`config.mk`:
```
export PLATFORM = ihp-sg13g2
export DESIGN_NAME = vga_timing_flat
export DESIGN_NICKNAME = d
export VERILOG_FILES = /design/src/rtl/vga_timing_if.sv /design/src/rtl/vga_timing.sv /design/src/flat_wrapper.sv
export SDC_FILE = /design/constraint.sdc
export NUM_CORES = 1
export LEC_CHECK = 0
export BUFFER_PORTS_ARGS = -buffer_cell sg13g2_buf_1
export CORE_MARGIN = 20
export CORE_UTILIZATION = 55
export CTS_CLUSTER_SIZE = 5
export DETAILED_ROUTE_END_ITERATION = 6
export PLACE_DENSITY = 0.91
export SLEW_MARGIN = 20
export SYNTH_ARGS = -nofsm -noshare
export SYNTH_HDL_FRONTEND = slang
export SYNTH_SLANG_ARGS = --single-unit
```
`constraint.sdc`:
```
create_clock -name clkin -period 4.6 [get_ports clkin]
set_clock_uncertainty 0.15 [all_clocks]
set_input_delay 0.92 -clock clkin [delete_from_list [all_inputs] [get_ports clkin]]
set_output_delay 0.92 -clock clkin [all_outputs]
set_load 0.01 [all_outputs]
```
`src/rtl/vga_timing_if.sv`:
```
// vga_timing_if: raster timing bundle from vga_timing to gameplay.
// Master drives the counters and decodes, slave samples them.
interface vga_timing_if;
    logic [15:0] H;
    logic [15:0] V;
    logic        active_region;
    logic        refresh;
    logic        Hsync;
    logic        Vsync;
    logic        pix_en;
    logic [15:0] frame_count;

    modport master (
        output H, V, active_region, refresh,
        output Hsync, Vsync, pix_en, frame_count
    );

    modport slave (
        input H, V, active_region, refresh,
        input Hsync, Vsync, pix_en, frame_count
    );
endinterface

```
`src/rtl/vga_timing.sv`:
```
// vga_timing: pixel-rate divider, H/V raster counters and registered
// sync/active/refresh decodes feeding gameplay.
module vga_timing #(
    parameter int PIX_DIV  = 4,
    parameter int H_ACTIVE = 640,
    parameter int H_FP     = 16,
    parameter int H_SYNC   = 96,
    parameter int H_BP     = 48,
    parameter int V_ACTIVE = 480,
    parameter int V_FP     = 10,
    parameter int V_SYNC   = 2,
    parameter int V_BP     = 33
) (
    input  logic         clkin,
    input  logic         resetn,
    vga_timing_if.master vga
);
    localparam int H_TOTAL = H_ACTIVE + H_FP + H_SYNC + H_BP;
    localparam int V_TOTAL = V_ACTIVE + V_FP + V_SYNC + V_BP;
    localparam int HS_LO   = H_ACTIVE + H_FP;
    localparam int HS_HI   = HS_LO + H_SYNC;
    localparam int VS_LO   = V_ACTIVE + V_FP;
    localparam int VS_HI   = VS_LO + V_SYNC;
    localparam int DW      = (PIX_DIV > 1) ? $clog2(PIX_DIV) : 1;

    logic [DW-1:0] divCnt;
    logic          tick;
    logic          hEnd;
    logic          vEnd;
    logic [15:0]   hCnt;
    logic [15:0]   vCnt;
    logic [15:0]   hNext;
    logic [15:0]   vNext;
    logic [15:0]   frameCnt;
    logic          active;
    logic          hsync;
    logic          vsync;
    logic          refresh;
    logic          pixEn;
    logic          activeNext;
    logic          hsyncNext;
    logic          vsyncNext;
    logic          refreshNext;

    assign tick = (divCnt == DW'(PIX_DIV - 1));
    assign hEnd = (hCnt == 16'(H_TOTAL - 1));
    assign vEnd = (vCnt == 16'(V_TOTAL - 1));

    always_comb begin
        hNext = hCnt;
        vNext = vCnt;
        unique case (1'b1)
            !tick: ;
            tick && !hEnd: begin
                hNext = hCnt + 16'd1;
            end
            tick && hEnd && !vEnd: begin
                hNext = 16'd0;
                vNext = vCnt + 16'd1;
            end
            tick && hEnd && vEnd: begin
                hNext = 16'd0;
                vNext = 16'd0;
            end
            default: ;
        endcase
    end

    // Decodes look at the next position so they land with the counters.
    always_comb begin
        activeNext  = (hNext < 16'(H_ACTIVE))
                   && (vNext < 16'(V_ACTIVE));
        hsyncNext   = !((hNext >= 16'(HS_LO))
                   && (hNext < 16'(HS_HI)));
        vsyncNext   = !((vNext >= 16'(VS_LO))
                   && (vNext < 16'(VS_HI)));
        refreshNext = tick && (hNext == 16'd0)
                   && (vNext == 16'(V_ACTIVE));
    end

    always_ff @(posedge clkin or negedge resetn) begin
        if (!resetn) begin
            divCnt   <= '0;
            pixEn    <= 1'b0;
            hCnt     <= 16'd0;
            vCnt     <= 16'd0;
            active   <= 1'b0;
            hsync    <= 1'b1;
            vsync    <= 1'b1;
            refresh  <= 1'b0;
            frameCnt <= 16'd0;
        end else begin
            divCnt  <= tick ? '0 : divCnt + DW'(1);
            pixEn   <= tick;
            refresh <= refreshNext;
            if (refreshNext) begin
                frameCnt <= frameCnt + 16'd1;
            end
            if (tick) begin
                hCnt   <= hNext;
                vCnt   <= vNext;
                active <= activeNext;
                hsync  <= hsyncNext;
                vsync  <= vsyncNext;
            end
        end
    end

    assign vga.H             = hCnt;
    assign vga.V             = vCnt;
    assign vga.active_region = active;
    assign vga.refresh       = refresh;
    assign vga.Hsync         = hsync;
    assign vga.Vsync         = vsync;
    assign vga.pix_en        = pixEn;
    assign vga.frame_count   = frameCnt;
endmodule
```
`src/flat_wrapper.sv`:
```
// flat-port wrapper written by rule: the top's interface ports become plain ports
module vga_timing_flat 
#(
    parameter int PIX_DIV  = 4,
    parameter int H_ACTIVE = 640,
    parameter int H_FP     = 16,
    parameter int H_SYNC   = 96,
    parameter int H_BP     = 48,
    parameter int V_ACTIVE = 480,
    parameter int V_FP     = 10,
    parameter int V_SYNC   = 2,
    parameter int V_BP     = 33
)
  (clkin, resetn, vga_H, vga_V, vga_active_region, vga_refresh, vga_Hsync, vga_Vsync, vga_pix_en, vga_frame_count);
  vga_timing_if vga_i ();
  input  logic clkin;
  input  logic resetn;
  output wire logic [$bits(vga_i.H)-1:0] vga_H;
  output wire logic [$bits(vga_i.V)-1:0] vga_V;
  output wire logic [$bits(vga_i.active_region)-1:0] vga_active_region;
  output wire logic [$bits(vga_i.refresh)-1:0] vga_refresh;
  output wire logic [$bits(vga_i.Hsync)-1:0] vga_Hsync;
  output wire logic [$bits(vga_i.Vsync)-1:0] vga_Vsync;
  output wire logic [$bits(vga_i.pix_en)-1:0] vga_pix_en;
  output wire logic [$bits(vga_i.frame_count)-1:0] vga_frame_count;
  assign vga_H = vga_i.H;
  assign vga_V = vga_i.V;
  assign vga_active_region = vga_i.active_region;
  assign vga_refresh = vga_i.refresh;
  assign vga_Hsync = vga_i.Hsync;
  assign vga_Vsync = vga_i.Vsync;
  assign vga_pix_en = vga_i.pix_en;
  assign vga_frame_count = vga_i.frame_count;
  vga_timing #(.PIX_DIV(PIX_DIV), .H_ACTIVE(H_ACTIVE), .H_FP(H_FP), .H_SYNC(H_SYNC), .H_BP(H_BP), .V_ACTIVE(V_ACTIVE), .V_FP(V_FP), .V_SYNC(V_SYNC), .V_BP(V_BP)) u_core (.clkin(clkin), .resetn(resetn), .vga(vga_i));
endmodule
```
==> impl_metrics.yaml, run 1 <==
timing:
  drv_fanout: 0
  finalSetupViolCount: 0
  tightest_slew_ps: 432.5
  tns_ps: 0
  rsz0062_at_grt: "false"
  fin_crit_ps: 2394
  relSlewSlack_pct: 82.75
  max_freq_mhz: 417.7
  period_share_pct: 52.04
  final_hold_viol_count: 0
  layout_setup_ws_ps: 2206
  finalMaxSlewViolations: 0
synth:
  synth_cell_types: 32
  ys.flop_type: "dfrbpq_1"
  synth_top_area_share_pct: 52.98
  synth_area_per_cell_um2: 18.56
  synth.largest_area_cell: "dfrbpq_1"
  synthCells: 274
  seq_area_frac_synth_pct: 52.98
  synth_seq_cells: 55
  ys_warn_count: 1
  synth_common_cells: "55 x dfrbpq_1, 28 x xnor2_1, 23 x nand2_1, 23 x nand4_1, 20 x nor2_1"
  yosysMostFrequentCell: "dfrbpq_1"
  ys_top_cells_by_area: "dfrbpq_1 53%, xnor2_1 8.0%, nand4_1 4.9%"
  synth_fp_nets: 276
  syn_area_mm2: 0.005086
placed_design:
  gp_congestion: 0.4869
  dp_hpwl_um: 7225
  port_buffers: 54
  place_ws_ps: 2247
setup_path:
  cp-start-kind: "flip-flop"
  arrival_ps: 2350
  crit_type: "reg2reg"
  cp.required_ps: 4560
  path_delay_family: "simple AND/OR/NAND/NOR gates"
  r2r-start: "u_core.vga.H[10]"
  crit_chain: "nor4_2, nand4_1, nor2_2, buf_1, a22oi_1, or4_1, buf_1, nor4_2, xor2_1"
  crit_fanout: 7
  cp-end-kind: "flip-flop"
  r2r_end: "u_core.vga.frame_count[6]"
  reg2reg_slack_ps: 2210
  ff2ff_path_depth: 9
  path_buf_inv: 2
  slowest_stage: "nand4_1"
  max_stage_delay_ps: 370
  crit_path_start: "u_core.vga.H[10]"
clocking:
  cts_setup_buffers: 0
  clockRootBuffer: "buf_4"
  cts_buffer_depth: 2
  post_cts_resized: 0
  clock_latency_ps: 240
  htree_num_levels: 3
  cts_tree: "built"
  cts_hold_buffers: 0
  cts_inserted_buffers: 9
  clk_pin_slew_worst_paths_ps: 50
  cts.sinks: 55
global_route:
  grt_use_total_pct: 7.023
  grt_max_degree: 9
  grt_pass1_vias: 2358
  antenna_found_initial: 0
  grt_overflow: 0
  grt_pass1_wl_um: 14440
cells_and_area:
  insertedDiodeCount: 0
  nets: 348
  syn2layout_area_growth_pct: 10.92
  final_layout_size_suffix_gt1_share_pct: 6.667
route:
  drc: 0
  wire_per_inst_um: 26.72
  ant_nets: 0
  vias: 2293
  drtPass1Iterations: 4
  vias_per_cell: 6.646
  drt_iter0_markers: 161
  wirelength_um: 9217
power_and_ir_drop:
  pwr-share-clk_pct: 20.7
  p_sw_w: 0.0001023
  p_per_area_mw_per_mm2: 144.5
  ir_drop_mv: 1.437
  combPwrFrac_pct: 0.9
  leakage_nw: 218.1
  switching_share_pct: 12.55
  p_int_w: 0.0007129
  pwr-share-seq_pct: 78.4
die:
  num_rows: 24
  n_tap_cell: 0
  ios: 55
  start_util_pct: 58.40
  die_x_um: 136.2
  die_h_um: 136.2
  core_mm2: 0.008709
  die-area_mm2: 0.01854
worst_hold_path:
  hold_class: "reg2reg"
  min_from: "u_core.vga.frame_count[15]"
  min_to: "u_core.vga.frame_count[15]"
  hold_depth: 1
run:
  drv_cap: 0
status:
  status: "finished clean"
power groups by stage:
| stage | clock (W) | combinational [W] | sequential, W |
|---|---|---|---|
| 5_1_grt | 0.000192 | 0.00000814 | 0.000638 |
| 4_1_cts | 0.000175 | 0.00000758 | 0.000639 |
| 3_5_place_dp | 0 | 0.00000759 | 0.000648 |
| 2_1_floorplan | 0 | 0.0000000286 | 0.000649 |
| 3_3_place_gp | 0 | 0.00000731 | 0.000648 |
| 6_report | 0.000169 | 0.00000753 | 0.000639 |
cells in the final DEF, fill, tap and decap left out, drive strengths merged:
master	netlist	layout
inv	9	10
nor2b	3	3
dfrbpq	55	55
nand3b	2	2
and3	2	2
or4	1	1
o21ai	10	10
a21oi	11	11
buf	6	76
nand3	15	15
nor4	16	16
and4	4	4
nand2	23	23
nand4	23	23
nand2b	2	2
and2	9	9
a22oi	1	1
a21o	3	3
a221oi	1	1
or3	1	1
xor2	17	17
nor2	21	21
nor3	9	9
or2	2	2
xnor2	28	28
worst reg2reg max path, stage by stage (launching register included):
cell and delay [ps]:
dfrbpq_1 250, nor4_2 220, nand4_1 370, nor2_2 210, buf_1 190, a22oi_1 130
or4_1 270, buf_1 170, nor4_2 170, xor2_1 140
how the worst max path moves through the flow:
stage | endpoint | cells after the start
2_1_floorplan | u_core.vga.frame_count[7] | 8
3_3_place_gp | u_core.vga.frame_count[12] | 9
3_5_place_dp | u_core.vga.frame_count[7] | 9
4_1_cts | u_core.vga.frame_count[7] | 9
5_1_grt | u_core.vga.frame_count[7] | 9
6_report | u_core.vga.frame_count[6] | 9
layout make-up:
class,count,area [µm²]
Clock buffer,9,130.6
Clock inverter,1,5.443
Fill cell,430,3068
Inverter,9,48.99
Multi-Input combinational cell,204,2275
Sequential cell,55,2694
Timing Repair Buffer,67,486.3
sequential cells by signal, indices dropped and copies added, names as in the netlist:
name / flops
u_core.divCnt: 2
u_core.vga.H: 16
u_core.vga.Hsync: 1
u_core.vga.V: 16
u_core.vga.Vsync: 1
u_core.vga.active_region: 1
u_core.vga.frame_count: 16
u_core.vga.pix_en: 1
u_core.vga.refresh: 1
cells by family after synthesis:
family / count (synthesis) / share of synthesized area, %
xor+xnor: 45 / 12.84
flops: 55 / 52.98
compound gates: 26 / 4.994
simple gates: 133 / 26.90
buf+inv: 15 / 2.283
metal layers:
metal	wire length, µm	share of wire (%)	global-route usage (%)
Metal5	0	0	0
Metal4	348	3.8	0.1546
Metal3	3983	43	10.31
Metal2	4886	53	18.65
metrics by stage:
| stage | hold WS, ps | power (W) | util [%] | area (µm²) | std cells |
|---|---|---|---|---|---|
| 5_1_grt | 149.1 | 0.0008373 | 64.77 | 5641 | 345 |
| 6_report | 134.4 | 0.0008154 | 64.77 | 5641 | 345 |
| 2_1_floorplan | 117.7 | 0.0006486 | - | 5086 | 274 |
| 4_1_cts | 142.3 | 0.0008210 | 64.77 | 5641 | 345 |
| 3_3_place_gp | 115.2 | 0.0006554 | 63.21 | 5505 | 335 |
| 3_5_place_dp | 127.7 | 0.0006557 | 63.21 | 5505 | 335 |
Power figures use the tool's default switching activity.
==> inputs of run 2 (changes only) <==
==> constraint.sdc (replaced) <==
create_clock -name clkin -period 2.3 [get_ports clkin]
set_clock_uncertainty 0.15 [all_clocks]
set_input_delay 0.46 -clock clkin [delete_from_list [all_inputs] [get_ports clkin]]
set_output_delay 0.46 -clock clkin [all_outputs]
set_load 0.01 [all_outputs]
==> impl_metrics.yaml, run 2 (synthesis results as in run 1) <==
route:
  drt_iter0_markers: 152
  vias: 2334
  route.layer.metal2.wl_um: 5333
  wl_metal4_um: 394
  wire_per_inst_um: 27.64
  routed-wl-metal3_um: 4018
  drtPass1Iterations: 4
  vias_per_cell: 6.612
  drc: 0
  ant_nets: 0
  wirelength_um: 9756
die:
  die_x_um: 136.2
  die-area_mm2: 0.01854
  num_rows: 24
  ios: 55
  start_util_pct: 58.40
  die_h_um: 136.2
  core_mm2: 0.008709
  n_tap_cell: 0
power_and_ir_drop:
  p_total_w: 0.001633
  p_int_w: 0.001426
  p_per_area_mw_per_mm2: 285.0
  p_sw_w: 0.0002065
  combPwrFrac_pct: 0.9
  ir_drop_mv: 2.474
  pwr-share-seq_pct: 78.3
  leakage_nw: 213.9
  switching_share_pct: 12.65
  pwr-share-clk_pct: 20.8
cells_and_area:
  final_layout_size_suffix_gt1_share_pct: 7.365
  nets: 356
  final_cell_mix: "73 x buf_1, 55 x dfrbpq_1, 28 x xnor2_1, 23 x nand2_1, 23 x nand4_1"
  layout.cells.most_common: "buf_1"
  syn2layout_area_growth_pct: 12.63
  insertedDiodeCount: 0
  utilization_pct: 65.77
setup_path:
  slowest_stage: "nor4_2"
  critical_path.most_common_cell: "nand4_1"
  cp-start-kind: "flip-flop"
  ff2ff_path_depth: 8
  crit_fanout: 8
  cp-end-kind: "flip-flop"
  max_stage_delay_ps: 350
  arrival_ps: 2150
  crit_chain: "and4_2, nand4_1, buf_1, nor3_2, a221oi_1, nor4_2, nand4_1, xnor2_1"
  crit_type: "reg2reg"
  cp.required_ps: 2270
global_route:
  antenna_found_initial: 0
  grt_use_total_pct: 7.437
  grt_max_degree: 9
  grt_overflow: 0
  grt_pass1_vias: 2415
  grt_pass1_wl_um: 15310
run:
  drv_cap: 0
clocking:
  htree_num_levels: 3
  cts_tree: "built"
  clock_latency_ps: 240
  cts_hold_buffers: 0
  cts_buffer_depth: 2
  cts_inserted_buffers: 9
  clk_pin_slew_worst_paths_ps: 50
  clockRootBuffer: "buf_4"
  cts.sinks: 55
timing:
  period_share_pct: 94.82
  drv_fanout: 0
  fin_crit_ps: 2181
  finalSetupViolCount: 0
  relSlewSlack_pct: 85.89
  final_hold_viol_count: 0
  tightest_slew_ps: 353.8
  rsz0062_at_grt: "true"
  max_freq_mhz: 458.5
  finalMaxSlewViolations: 0
  tns_ps: 0
placed_design:
  gp_congestion: 0.4851
  dp_hpwl_um: 7501
  port_buffers: 54
worst_hold_path:
  hold_class: "reg2reg"
  hold_depth: 1
status:
  status: "finished clean"
run 2: layout make-up:
cell class	count	area [µm²]
fill	429	2981
clock buffer	9	130.6
sequential	55	2694
clock inverter	1	5.443
timing repair buffer	75	562.5
inverter	9	48.99
multi-input combinational	204	2286
run 2: final timing paths:
| kind | endpoint | from | slack [ps] |
|---|---|---|---|
| max in group asynchronous | u_core.vga.refresh | resetn | 1150 |
| hold / removal | u_core.vga.frame_count[15] | u_core.vga.frame_count[15] | 140 |
| setup / recovery | u_core.vga.frame_count[3] | u_core.vga.H[0] | 120 |
| min in group asynchronous | u_core.vga.V[12] | resetn | 360 |
| hold reg to reg | u_core.vga.frame_count[15] | u_core.vga.frame_count[15] | 140 |
| setup reg to reg | u_core.vga.frame_count[3] | u_core.vga.H[0] | 120 |
run 2: metrics by stage:
stage / hold WS [ps] / setup slack [ps] / std cells / instance area, µm²
2_1_floorplan: 117.7 / 412.2 / 274 / 5086
3_3_place_gp: 114.3 / 192.8 / 341 / 5550
3_5_place_dp: 130.1 / 134.3 / 341 / 5550
4_1_cts: 145.9 / 94.22 / 351 / 5686
5_1_grt: 152.4 / -1.863 / 353 / 5728
6_report: 141.0 / 119.1 / 353 / 5728
run 2: critical path: cells and delay by family (launching register included):
family | cells | cell delay [ps]
compound gates | 1 | 140
simple gates | 5 | 1210
flops | 1 | 240
buf+inv | 1 | 170
xor+xnor | 1 | 140
run 2: power by group through the flow:
stage | Clock [W] | Sequential, W | Combinational, W
after floorplan | 0 | 0.00130 | 0.0000000286
after global placement | 0 | 0.00130 | 0.0000148
after detailed placement | 0 | 0.00130 | 0.0000156
after CTS | 0.000350 | 0.00128 | 0.0000156
after global routing | 0.000383 | 0.00128 | 0.0000170
final | 0.000339 | 0.00128 | 0.0000155
run 2: routing by layer:
layer / GRT usage, % / vias to the layer above / share of wire (%)
Metal1: - / 1178 / -
Metal2: 20.20 / 1084 / 55
Metal3: 10.70 / 70 / 41
Metal4: 0 / 2 / 4.0
Metal5: 0 / - / 0.092
run 2: what timing repair did:
item	in CTS	in global routing
endpoints found under the setup margin	0	4
setup buffers	0	2
resized for setup	0	1
==> inputs of run 3 (changes only) <==
--- a/config.mk
+++ b/config.mk
@@ -5,12 +5,13 @@
 export SDC_FILE = /design/constraint.sdc
 export NUM_CORES = 1
 export LEC_CHECK = 0
+export ABC_AREA = 1
 export BUFFER_PORTS_ARGS = -buffer_cell sg13g2_buf_1
 export CORE_MARGIN = 20
 export CORE_UTILIZATION = 55
 export CTS_CLUSTER_SIZE = 5
 export DETAILED_ROUTE_END_ITERATION = 6
-export PLACE_DENSITY = 0.91
+export PLACE_DENSITY = 0.9
 export SLEW_MARGIN = 20
 export SYNTH_ARGS = -nofsm -noshare
 export SYNTH_HDL_FRONTEND = slang
==> impl_metrics.yaml, run 3 <==
timing:
  relSlewSlack_pct: 90.16
  drv_fanout: 0
  finalSetupViolCount: 0
  final_hold_viol_count: 0
  fin_crit_ps: 2130
  max_freq_mhz: 469.6
  finalMaxSlewViolations: 0
  period_share_pct: 92.59
  tightest_slew_ps: 246.6
  tns_ps: 0
die:
  start_util_pct: 57.96
  n_tap_cell: 0
  die_x_um: 143.4
  die_h_um: 143.4
  core_mm2: 0.01014
  num_rows: 26
  ios: 55
  die-area_mm2: 0.02056
setup_path:
  max_stage_delay_ps: 230
  ff2ff_path_depth: 14
  cp-start-kind: "flip-flop"
  cp.required_ps: 2260
  crit_fanout: 6
  slowest_stage: "nor3_2"
  crit_chain: "nand3_1, nor2_2, nand3_1, nor2_2, nand2_2, nor2_2, nand3_1, buf_1, xnor2_1, nor2_1, nand2_1, nor3_2, nor2_1, nor2_1"
  arrival_ps: 2090
  crit_type: "reg2reg"
  cp-end-kind: "flip-flop"
route:
  route.layer.metal2.wl_um: 6052
  ant_nets: 0
  drtPass1Iterations: 4
  wl_metal4_um: 459
  wire_per_inst_um: 21.90
  drc: 0
  wirelength_um: 11060
  vias_per_cell: 5.752
  drt_iter0_markers: 205
  highest_layer: "Metal4"
  routed-wl-metal3_um: 4545
  vias: 2905
cells_and_area:
  nets: 508
  final_layout_size_suffix_gt1_share_pct: 9.307
  fin_cells: 505
  fill_cells: 514
  layout.cells.most_common: "nand2_1"
  insertedDiodeCount: 0
  final_cell_mix: "87 x nand2_1, 69 x buf_1, 65 x nor2_1, 57 x inv_1, 54 x dfrbpq_1"
  syn2layout_area_growth_pct: 11.17
power_and_ir_drop:
  leakage_nw: 255.6
  switching_share_pct: 12.63
  ir_drop_mv: 7.917
  combPwrFrac_pct: 1.0
  pwr-share-clk_pct: 20.8
  pwr-share-seq_pct: 78.3
  p_per_area_mw_per_mm2: 249.8
  p_total_w: 0.001633
  p_int_w: 0.001426
  p_sw_w: 0.0002062
global_route:
  antenna_found_initial: 0
  grt_pass1_vias: 2927
  grt_max_degree: 9
  grt_pass1_wl_um: 18040
  grt_use_total_pct: 7.777
  grt_overflow: 0
clocking:
  clockRootBuffer: "buf_4"
  cts_hold_buffers: 0
  cts_tree: "built"
  cts.sinks: 55
  cts_inserted_buffers: 9
  htree_num_levels: 3
  clock_latency_ps: 240
  clk_pin_slew_worst_paths_ps: 50
  cts_buffer_depth: 2
status:
  status: "finished clean"
synth:
  synth_cell_types: 22
  synth_area_per_cell_um2: 13.83
  synth_seq_cells: 55
  ys_top_cells_by_area: "dfrbpq_1 46%, nand2_1 11%, nor2_1 8.1%"
  synthCells: 425
  syn_area_mm2: 0.005879
  seq_area_frac_synth_pct: 45.83
  ys_warn_count: 1
  ys.flop_type: "dfrbpq_1"
  synth_top_area_share_pct: 45.83
  synth_common_cells: "88 x nand2_1, 66 x nor2_1, 56 x inv_1"
  yosysMostFrequentCell: "nand2_1"
  synth_fp_nets: 427
  synth.largest_area_cell: "dfrbpq_1"
placed_design:
  dp_hpwl_um: 9085
  dp_cells: 492
  port_buffers: 54
  gp_congestion: 0.5139
run:
  drv_cap: 0
worst_hold_path:
  hold_depth: 1
  hold_class: "reg2reg"
## run 3: critical path: cells and delay by family, from the launching register on
family	cells	cell delay [ps]
xor+xnor	1	100
buf+inv	1	120
flops	1	220
simple gates	12	1410
## run 3: cells by family (layout without fill, tap and decap cells)
family | count (synthesis) | in the layout | synth area share [%]
simple gates | 267 | 267 | 38.33
xor+xnor | 36 | 36 | 8.889
compound gates | 7 | 7 | 1.080
flops | 55 | 55 | 45.83
buf+inv | 60 | 140 | 5.864
## run 3: path summary, 6_finish.rpt
path,from,endpoint,slack [ps]
max in group asynchronous,resetn,u_core.vga.active_region,1140
min reg2reg,u_core.divCnt[1],u_core.divCnt[1],130
max,u_core.vga.H[3],u_core.vga.frame_count[7],170
max reg2reg,u_core.vga.H[3],u_core.vga.frame_count[7],170
min,u_core.divCnt[1],u_core.divCnt[1],130
min in group asynchronous,resetn,u_core.vga.frame_count[0],360
## run 3: cell type report
type | count | area [µm²] | share of cell area, %
timing repair buffer | 73 | 537.1 | 8.218
clock buffer | 9 | 130.6 | 1.999
clock inverter | 1 | 5.443 | 0.08329
sequential | 55 | 2696 | 41.25
inverter | 57 | 312.1 | 4.775
multi-input combinational | 310 | 2854 | 43.67
## run 3: timing repair
action,CTS,global route
pin swaps,0,2
setup buffers,0,3
endpoints found under the setup margin,7,16
resized for setup,1,7
## run 3: power by group through the flow
| stage | sequential (W) | combinational (W) | clock [W] |
|---|---|---|---|
| after global routing | 0.00128 | 0.0000174 | 0.000378 |
| after floorplan | 0.00130 | 0.0000000397 | 0 |
| after CTS | 0.00128 | 0.0000162 | 0.000349 |
| after detailed placement | 0.00130 | 0.0000160 | 0 |
| after global placement | 0.00130 | 0.0000153 | 0 |
| final | 0.00128 | 0.0000157 | 0.000339 |
## run 3: routing by layer
metal   up-vias  track usage [%]
Metal2     1294            20.99
Metal4        0                0
Metal1     1521                -
Metal5        -                0
Metal3       90            11.29
## run 3: metrics by stage
stage	setup WS, ps	hold slack [ps]	instance area, µm²	utilization [%]
after detailed placement	-28.02	120.8	6354	62.65
after CTS	41.31	136.4	6494	64.03
after global routing	-13.27	147.8	6535	64.44
after global placement	163.5	118.1	6354	62.65
after floorplan	424.2	108.0	5879	-
final	170.4	132.8	6535	64.44
